## src/rtl/mem_port_arbiter.sv

```systemverilog
// N-channel arbiter merging cache-side request channels onto one memory port.
// One transaction outstanding at a time, latched at grant and held until mem_resp.
module mem_port_arbiter #(
    parameter int NUM_CH  = 2,
    parameter int ADDR_W  = 32,
    parameter int DATA_W  = 256,
    parameter int RR_MODE = 0,
    localparam int GW     = (NUM_CH > 1) ? $clog2(NUM_CH) : 1
) (
    input  logic                     clk,
    input  logic                     reset,
    input  logic [NUM_CH-1:0]        ch_read,
    input  logic [NUM_CH-1:0]        ch_write,
    input  logic [NUM_CH*ADDR_W-1:0] ch_addr,
    input  logic [NUM_CH*DATA_W-1:0] ch_wdata,
    output logic [DATA_W-1:0]        ch_rdata,
    output logic [NUM_CH-1:0]        ch_resp,
    output logic                     mem_read,
    output logic                     mem_write,
    output logic [ADDR_W-1:0]        mem_addr,
    output logic [DATA_W-1:0]        mem_wdata,
    input  logic [DATA_W-1:0]        mem_rdata,
    input  logic                     mem_resp,
    output logic [GW-1:0]            grant_id,
    output logic                     busy
);

    typedef enum logic [1:0] {
        IDLE  = 2'd0,
        ISSUE = 2'd1,
        RESP  = 2'd2
    } state_t;

    state_t              state_r;
    state_t              state_nxt_s;
    logic [NUM_CH-1:0]   req_s;
    logic                any_req_s;
    logic                found_s;
    logic [GW-1:0]       win_s;
    int                  rr_idx_s;
    logic [GW-1:0]       last_grant_r;
    logic [GW-1:0]       grant_id_r;
    logic                mem_read_r;
    logic                mem_write_r;
    logic [ADDR_W-1:0]   mem_addr_r;
    logic [DATA_W-1:0]   mem_wdata_r;
    logic [DATA_W-1:0]   ch_rdata_r;
    logic [NUM_CH-1:0]   ch_resp_r;
    logic                busy_r;

    // Winner selection: lowest index, or rotating search starting after last grant
    always_comb begin
        req_s     = ch_read | ch_write;
        any_req_s = |req_s;
        found_s   = 1'b0;
        win_s     = '0;
        rr_idx_s  = 0;
        if (RR_MODE != 0) begin
            for (int k = 0; k < NUM_CH; k++) begin
                rr_idx_s = (int'(last_grant_r) + 1 + k) % NUM_CH;
                if (!found_s && req_s[rr_idx_s]) begin
                    found_s = 1'b1;
                    win_s   = GW'(rr_idx_s);
                end else begin
                    found_s = found_s;
                end
            end
        end else begin
            for (int k = 0; k < NUM_CH; k++) begin
                if (!found_s && req_s[k]) begin
                    found_s = 1'b1;
                    win_s   = GW'(k);
                end else begin
                    found_s = found_s;
                end
            end
        end
    end

    // Next-state logic
    always_comb begin
        state_nxt_s = state_r;
        case (state_r)
            IDLE: begin
                if (any_req_s) state_nxt_s = ISSUE;
                else           state_nxt_s = IDLE;
            end
            ISSUE: begin
                if (mem_resp) state_nxt_s = RESP;
                else          state_nxt_s = ISSUE;
            end
            RESP:    state_nxt_s = IDLE;
            default: state_nxt_s = IDLE;
        endcase
    end

    // State register
    always_ff @(posedge clk or posedge reset) begin
        if (reset) state_r <= IDLE;
        else       state_r <= state_nxt_s;
    end

    // Transaction latch, memory strobes and channel-side response registers
    always_ff @(posedge clk or posedge reset) begin
        if (reset) begin
            last_grant_r <= GW'(NUM_CH - 1);
            grant_id_r   <= '0;
            mem_read_r   <= 1'b0;
            mem_write_r  <= 1'b0;
            mem_addr_r   <= '0;
            mem_wdata_r  <= '0;
            ch_rdata_r   <= '0;
            ch_resp_r    <= '0;
            busy_r       <= 1'b0;
        end else begin
            ch_resp_r <= '0;
            busy_r    <= (state_nxt_s != IDLE);
            case (state_r)
                IDLE: begin
                    if (any_req_s) begin
                        // A simultaneous read+write on one channel is a write
                        grant_id_r   <= win_s;
                        last_grant_r <= win_s;
                        mem_write_r  <= ch_write[win_s];
                        mem_read_r   <= ~ch_write[win_s];
                        mem_addr_r   <= ch_addr[int'(win_s)*ADDR_W +: ADDR_W];
                        mem_wdata_r  <= ch_wdata[int'(win_s)*DATA_W +: DATA_W];
                    end
                end
                ISSUE: begin
                    if (mem_resp) begin
                        mem_read_r            <= 1'b0;
                        mem_write_r           <= 1'b0;
                        ch_resp_r[grant_id_r] <= 1'b1;
                        if (!mem_write_r) ch_rdata_r <= mem_rdata;
                    end
                end
                RESP: begin
                    mem_read_r  <= 1'b0;
                    mem_write_r <= 1'b0;
                end
                default: begin
                    mem_read_r  <= 1'b0;
                    mem_write_r <= 1'b0;
                end
            endcase
        end
    end

    assign grant_id  = grant_id_r;
    assign mem_read  = mem_read_r;
    assign mem_write = mem_write_r;
    assign mem_addr  = mem_addr_r;
    assign mem_wdata = mem_wdata_r;
    assign ch_rdata  = ch_rdata_r;
    assign ch_resp   = ch_resp_r;
    assign busy      = busy_r;

endmodule

```

## config.mk

```make
export PLATFORM = asap7
export DESIGN_NAME = mem_port_arbiter
export DESIGN_NICKNAME = d
export VERILOG_FILES = /design/src/rtl/mem_port_arbiter.sv
export SDC_FILE = /design/constraint.sdc
export NUM_CORES = 1
export LEC_CHECK = 0
export BUFFER_PORTS_ARGS = -buffer_cell BUFx2_ASAP7_75t_R
export CORE_AREA = 1 1 46.1 46.3
export CORNER = BC
export CTS_BUF_LIST = BUFx8_ASAP7_75t_R BUFx16f_ASAP7_75t_R
export DETAILED_ROUTE_END_ITERATION = 7
export DIE_AREA = 0 0 47.1 47.3
export PLACE_DENSITY = 0.46
export SYNTH_ARGS = -nofsm -noshare
export SYNTH_HDL_FRONTEND = slang
export SYNTH_SLANG_ARGS = --single-unit
export TNS_END_PERCENT = 100
```

## constraint.sdc

```tcl
# times in ps, capacitances in fF
create_clock -name clk -period 1620 [get_ports clk]
set_input_delay 81 -clock clk [delete_from_list [all_inputs] [get_ports clk]]
set_output_delay 81 -clock clk [all_outputs]
set_load 5 [all_outputs]
```

======== Word level (Yosys, flattened, before mapping) ========
Index checks and enable logic that the tools add are counted.
cells by class
  $lt $le $gt $ge ......................... 3
  eq/ne operators ......................... 3
  shifts and indexed selects .............. 2
  multiplexer cells ....................... 16
  bitwise gates (word level) .............. 3
  reduce and logical (&&, ||, !) cells .... 9
operators by type and width
  operator                                            number
  indexed part select 512 x 10 -> 256 bit             1
  indexed part select 64 x 7 -> 32 bit                1
  2-to-1 mux 1 bit                                    9
  2-to-1 mux 2 bit                                    3
  < comparator 1 x 2 -> 1 bit, second input constant  2
  != test 2 bit, second input constant                2
  one-hot mux 1 bit (2 select lines)                  2
  one-hot mux 2 bit (2 select lines)                  1
  AND reduction 2 bit                                 2
  AND reduction 3 bit                                 1
  == test 2 x 1 -> 1 bit, second input constant       1
  logical AND 1 bit                                   2
  zero test 2 bit                                     1
  inverter 1 bit                                      2
  OR 2 bit                                            1
  nonzero test 2 bit                                  1
  OR reduction 2 bit                                  1
  demux 1 bit (select 1 bit)                          1
  >= comparator 1 bit, second input constant          1
  zero test 1 bit                                     1
storage, ports and cells
  register bits ........................... 552
  input port bits ......................... 839
  output and inout bits ................... 550

======== Depth between registers and ports, before layout ========
Gate-level depths: netlist of the first run.
  word-level depth ........................ 10
  depth in mapped cells ................... 7

======== Least setup slack after synthesis of the first run ========
Ideal clock, no wire load.
  path kind ............................... input-to-reg
  start point ............................. input ch_read[1]
  end point ............................... register mem_wdata_r[10] (netlist: mem_wdata[10])
  library setup time ...................... 5.7 ps
  data arrival time ....................... 197.7 ps
  path slack .............................. 1,416.7 ps
  stages on the path ...................... 5
  path buffers ............................ 2
  cells stage by stage .................... OR4x1 -> AND2x2 -> BUFx3 -> BUFx2 -> OA222x2
on the way
  word-level cells in the longest chain between the ends .. 4
RTL lines
  what                                     line  source
  start: declaration                       12    input logic [NUM_CH-1:0] ch_read,
  OR 2 bit *                               53    req_s = ch_read | ch_write;
  logical AND 1 bit                        70    if (!found_s && req_s[k]) begin
  2-to-1 mux 1 bit                         70
  indexed part select 512 x 10 -> 256 bit  127   mem_wdata_r <= ch_wdata[int'(win_s)*DATA_W +: DATA_W];
  end signal: assignment                   127
  end: declaration                         46    logic [DATA_W-1:0] mem_wdata_r;
Mark *: on every way between the ends. The rest lies on a longest branch, timed or not.
A chain may end at the register's enable or synchronous reset.

======== Final worst setup path of the first run ========
  start point ............................. register state_r[1]
  end point ............................... register mem_wdata_r[131] (netlist: mem_wdata[131])
on the way
  word-level cells in the longest chain between the ends .. 2
RTL lines
  what                                  line  source
  start: declaration                    34    state_t state_r;
  start signal: assignment              100   else state_r <= state_nxt_s;
  zero test 2 bit                       118   case (state_r)
  AND reduction 2 bit (no source line)  --
Every way passes these cells.

==> results of run 1 <==
[metal layers]
layer  routed length [um]  vias up  track usage [%]
M7                      0        -                0
M6                      0        0                0
M5                   1650        4             4.80
M4                   2690      866             6.41
M3                   7490     2727             16.3
M2                   5680    18500             17.4
M1                      -    11500                -
[final timing paths]
check	start	end	slack, ps	cells past startpoint
worst max-delay path	state_r[1]	mem_wdata[131]	1005	7
worst min-delay path	ch_addr[20]	mem_addr[20]	21	2
worst max register to register	state_r[1]	mem_wdata[131]	1005	7
worst min register to register	ch_rdata[36]	ch_rdata[36]	39	1
max in group asynchronous	reset	mem_wdata[33]	1286	5
min in group asynchronous	reset	ch_rdata[72]	31	2
[placed cells by master, fill, tap and decap left out, types with 3 or more instances in the layout]
master / netlist / final
BUFx3: 56 / 29
BUFx2: 153 / 1403
INVx3: 0 / 7
TIEHIx1: 1 / 552
AO21x1: 4 / 4
INVx1: 811 / 812
BUFx8: 0 / 4
INVx2: 1 / 9
AOI21x1: 257 / 257
INVx4: 0 / 3
BUFx6f: 24 / 9
AND2x2: 6 / 5
BUFx16f: 0 / 37
AND5x1: 256 / 256
DFFASRHQNx1: 552 / 552
OA222x2: 286 / 286
[sequential cells by signal, summed over array words and instances, names as in the netlist]
| name | cells |
|---|---|
| busy | 1 |
| ch_rdata | 256 |
| ch_resp | 2 |
| grant_id | 1 |
| mem_addr | 32 |
| mem_read | 1 |
| mem_wdata | 256 |
| mem_write | 1 |
| state_r | 2 |
[critical path: stages, from the launching register on]
cell and delay [ps]:
DFFASRHQNx1 43, BUFx6f 21, AND2x2 58, AND2x6 27, BUFx3 63, BUFx3 47, BUFx3 65, OA222x2 51
[kinds of logic after synthesis]
logic type | count (synthesis) | share of synthesized area [%]
buf+inv | 1050 | 14.8
compound gates | 552 | 21.5
simple gates | 274 | 8.35
flops | 552 | 55.4
other cells | 1 | 0.0116
[where the power goes]
part	leakage [uW]	switching [uW]	total, uW	internal [uW]
clock network	0.0132	205	420	214
logic	0.146	1040	1660	622
registers	0.0680	140	1050	915
total	0.227	1380	3130	1750
[metrics by stage]
step	hold WS (ps)	setup WS (ps)	utilization [%]	power, uW
final	21.4	1005	25.3	3130
after global routing	12.3	1063	25.3	3240
after CTS	0.0696	1148	25.3	3160
after detailed placement	39.4	1153	24.6	2740
after global placement	39.2	1156	24.6	2730
after floorplan	38.2	475	-	2290
[final cells by class]
| class | instances | area, um^2 |
|---|---|---|
| well taps | 418 | 12.2 |
| repair buffers | 1444 | 107 |
| inverters | 812 | 35.6 |
| multi-input cells | 826 | 113 |
| flip-flops and latches | 552 | 209 |
| tie cells | 552 | 24.1 |
| fillers | 9375 | 1520 |
| clock inverters | 22 | 1.82 |
| clock buffers | 39 | 11.9 |
[timing repair]
action                                 4_1_cts  5_1_grt
endpoints found under the hold margin       16        0
gates resized for setup                      0        0
hold buffers                                16        0
==> impl_metrics.toml, run 1 <==
[run_status]
status = "finished with violations"
violations = "slew limit"

[synth]
synth_most_common_cell = "INVx1"
synth_seq_cells = 552
synthTopCellsByArea = "DFFASRHQNx1 (55%), OA222x2 (13%), INVx1 (9.4%)"
synth_cells = 2429
synthFlopType = "DFFASRHQNx1"
ys_seq_area_share_pct = 55.4
yosysTopAreaCellShare_pct = 55.4
syn_area_um2 = 378
synth_top_area_cell = "DFFASRHQNx1"
postSynthAreaPerCell_um2 = 0.156
synth-async-reset-ratio_pct = 100
synth_top_cells_by_count = "INVx1 (811), DFFASRHQNx1 (552), OA222x2 (286)"
synthDistinctLibCells = 23
yosysWarnings = 1

[critical_path]
cp_data_arrival_time_ps = 672
end_kind = "flip-flop"
path_class = "reg -> reg"
required_ps = 1677
critPathLaunchType = "flip-flop"
cp_max_fo = 117

[routing]
routed_wl_mm = 17.5
routedWlPerCell_um = 3.75
ant_nets = 0
vias_per_cell = 7.19
drc = 0
vias = 33500
dr.first_iter.drc_count = 815
drt-pass1-iter-count = 4

[sta]
min_period_ps = 615
min_period_over_period_pct = 37.9
tightest_slew_ps = 320
timing.fmax_ghz = 1.63
setup_viol = 0
slew_headroom_pct = -0.153
timing.setup.tns_ps = 0
finalHoldViolCount = 0
rsz0062_at_grt = "false"
report.final.slew_viol_count = 1
skew_ps = 7.34

[clock_tree]
clock_latency_ps = 68
cts_num_sinks = 552
cts-root-buf = "BUFx16f"
h-tree-depth = 2
cts_setup_buffers = 0
cts_buffer_depth = 3
cts_tree = "done"
cts_buffers = 35
clk_pin_slew_ps = 19

[pwr]
leakage_uw = 0.227
vdd_ir_drop_max_v = 0.00136
pwr_density_cell_mw_per_mm2 = 6090

[cells_and_area]
num_antenna_cells = 0
fin_cells = 4665
fin_area_um2 = 515
layout-drive-gt1-share_pct = 42.5
area_growth_syn_to_layout_pct = 36.2
finalNetCount = 5062

[floorplanning]
rows = 167
core_mm2 = 0.00203
dieArea_mm2 = 0.00223
fp.dieW_um = 47.1
num_io_pins = 1389
die_h_um = 47.3
start_util_pct = 18.6

[place]
dp.cells = 4586
dpl-instance-area_um2 = 499
io_buffers = 1388
place_congestion = 0.671
dp_hpwl_mm = 13.9

[min_path]
min_path_type = "in -> reg"

[global_route]
grt_overflow_total = 0
grt_pass1_vias = 30600
grt_first_pass_wirelength_mm = 23.3
track_usage_pct = 9.00
grt_max_degree = 118

[flow_run]
drv_cap = 0
No activity file was read; power rests on OpenSTA's default activity.
==> run 2: changes to the inputs <==
--- a/config.mk
+++ b/config.mk
@@ -11,7 +11,7 @@
 export CTS_BUF_LIST = BUFx8_ASAP7_75t_R BUFx16f_ASAP7_75t_R
 export DETAILED_ROUTE_END_ITERATION = 7
 export DIE_AREA = 0 0 47.1 47.3
-export PLACE_DENSITY = 0.46
+export PLACE_DENSITY = 0.47
 export SYNTH_ARGS = -nofsm -noshare
 export SYNTH_HDL_FRONTEND = slang
 export SYNTH_SLANG_ARGS = --single-unit
==> constraint.sdc (replaced) <==
# times in ps, capacitances in fF
create_clock -name clk -period 550 [get_ports clk]
set_input_delay 27.5 -clock clk [delete_from_list [all_inputs] [get_ports clk]]
set_output_delay 27.5 -clock clk [all_outputs]
set_load 5 [all_outputs]
==> run 2 against run 1 <==
  * The flow still finishes with violations (slew limit)
  * Largest cell class is now non-clock buffers
  * Hold slack worse by 20 ps
  * Register-to-register slack got worse by 860 ps
  * Global-route usage grew 0.50 points
  * Critical path depth fell by 1
  * Maximum frequency grew 51%
  * Sequential share of layout area fell by 7.9 points
  * Largest power group unchanged
  * Final cell count increased by 36%
  * Cell area increased by 24%
  * Clock power grew to 3.0 times the previous value
==> impl_metrics.toml, run 2 (same netlist as run 1, synthesis figures left out) <==
[clock_tree]
cts_num_sinks = 552
clock_latency_ps = 66
cts_setup_buffers = 0
clk_pin_slew_ps = 15
cts_buffer_depth = 3
cts-root-buf = "BUFx16f"
cts_buffers = 34
h-tree-depth = 2
cts_tree = "done"

[flow_run]
drv_cap = 0

[routing]
dr.first_iter.drc_count = 1041
drt-pass1-iter-count = 5
routedWlPerCell_um = 2.98
drc = 0
routed_wl_mm = 18.9
vias_per_cell = 6.69
vias = 42600
ant_nets = 0

[pwr]
combPwrFrac_pct = 56.8
pwr_density_cell_mw_per_mm2 = 15800
clkPwrFrac_pct = 12.4
switching_share_pct = 42.9
p_int_uw = 5750
finalPower_uw = 10100
pwr-share-seq_pct = 30.8
leakage_uw = 0.304
vdd_ir_drop_max_v = 0.00341
switchingPower_uw = 4320

[critical_path]
cp_max_fo = 74
worstReg2RegStart = "state_r[1]"
end_kind = "flip-flop"
required_ps = 601
rr_worst_depth = 6
rr_endpoint = "mem_wdata[92]"
cp_data_arrival_time_ps = 458
critPathLaunchType = "flip-flop"
ff2ff_setup_slack_ps = 143
path_class = "reg -> reg"

[cells_and_area]
area_growth_syn_to_layout_pct = 69.1
final_util_pct = 31.5
layout-drive-gt1-share_pct = 59.0
fin_cells = 6365
final_cell_mix = "BUFx2 (3093), INVx1 (812), DFFASRHQNx1 (552), TIEHIx1 (552), OA222x2 (286)"
finalNetCount = 6763
final_common_cell = "BUFx2"
num_antenna_cells = 0

[run_status]
violations = "slew limit"
status = "finished with violations"

[global_route]
grt_pass1_vias = 35300
track_usage_pct = 9.50
grt_first_pass_wirelength_mm = 24.9
grt_overflow_total = 0
grt_max_degree = 89

[sta]
slew_headroom_pct = -2.46
min_period_over_period_pct = 74.0
timing.setup.tns_ps = 0
finalHoldViolCount = 0
setup_viol = 0
skew_ps = 5.28
min_period_ps = 407
timing.fmax_ghz = 2.46
rsz0062_at_grt = "false"
report.final.slew_viol_count = 20
tightest_slew_ps = 328

[floorplanning]
fp.dieW_um = 47.1
core_mm2 = 0.00203
dieArea_mm2 = 0.00223
start_util_pct = 18.6
num_io_pins = 1389
rows = 167
die_h_um = 47.3

[place]
dp.cells = 4599
place_congestion = 0.661
io_buffers = 1388
dp_hpwl_mm = 14.3

[min_path]
hold_path_end = "mem_wdata[8]"
hold_depth = 4
worstHoldStart = "ch_wdata[8]"
min_path_type = "in -> reg"
run 2: cell count changes in the layout (fill, tap and decap cells not counted), sizes merged:
cell     before   now
CKINVDC       1     0
BUF        1483  3186
INV         833   831
run 2: metrics by stage:
step / setup slack, ps / cell area (um^2) / hold WS (ps)
global placement: 231 / 501 / 39.1
CTS: 208 / 582 / -32.8
floorplan: 173 / 402 / 33.8
global route: 162 / 639 / -1.51
detailed placement: 226 / 501 / 39.3
finish: 143 / 639 / 1.54
run 2: cell type report:
cell class / count / area [um^2]
Clock buffer: 40 / 12.4
Clock inverter: 19 / 1.27
Fill cell: 9470 / 1390
Inverter: 812 / 35.7
Multi-Input combinational cell: 826 / 113
Sequential cell: 552 / 209
Tap cell: 418 / 12.2
Tie cell: 552 / 24.1
Timing Repair Buffer: 3146 / 231
run 2: worst max path at each step:
stage | start | endpoint | slack [ps] | cells past startpoint
after global routing | state_r[1] | mem_wdata[70] | 162 | 6
after CTS | state_r[1] | mem_wdata[177] | 208 | 5
after global placement | state_r[1] | mem_wdata[167] | 231 | 4
final | state_r[1] | mem_wdata[92] | 143 | 6
after detailed placement | state_r[1] | mem_wdata[169] | 226 | 4
after floorplan | reset | busy | 173 | 1
run 2: timing repair:
action / CTS / global route
hold buffers: 933 / 773
hold endpoints to repair: 644 / 505
endpoints found under the setup margin: 0 / 0
resized for setup: 0 / 0
run 2: per-layer routing:
metal,wire length (um),vias up,GRT usage [%],part of all wire [%]
M1,-,14900,-,-
M2,6060,23100,18.2,32
M3,8870,3655,18.4,47
M4,2640,936,5.97,14
M5,1350,14,4.34,7.2
M6,2,6,0,0.011
M7,7,-,0,0.037
run 2: power by group through the flow:
stage,Clock (uW),Sequential [uW],Combinational [uW]
floorplan,0,3110,3550
CTS,1270,3100,5590
detailed placement,0,3140,4960
finish,1250,3100,5720
global route,1310,3140,5930
global placement,0,3130,4950
run 2: critical path: stages, from the launching register on:
cell and delay, ps:
DFFASRHQNx1 90, NAND2x2 32, OR2x6 26, BUFx16f 21, BUFx6f 43, OA222x2 45, BUFx2 14
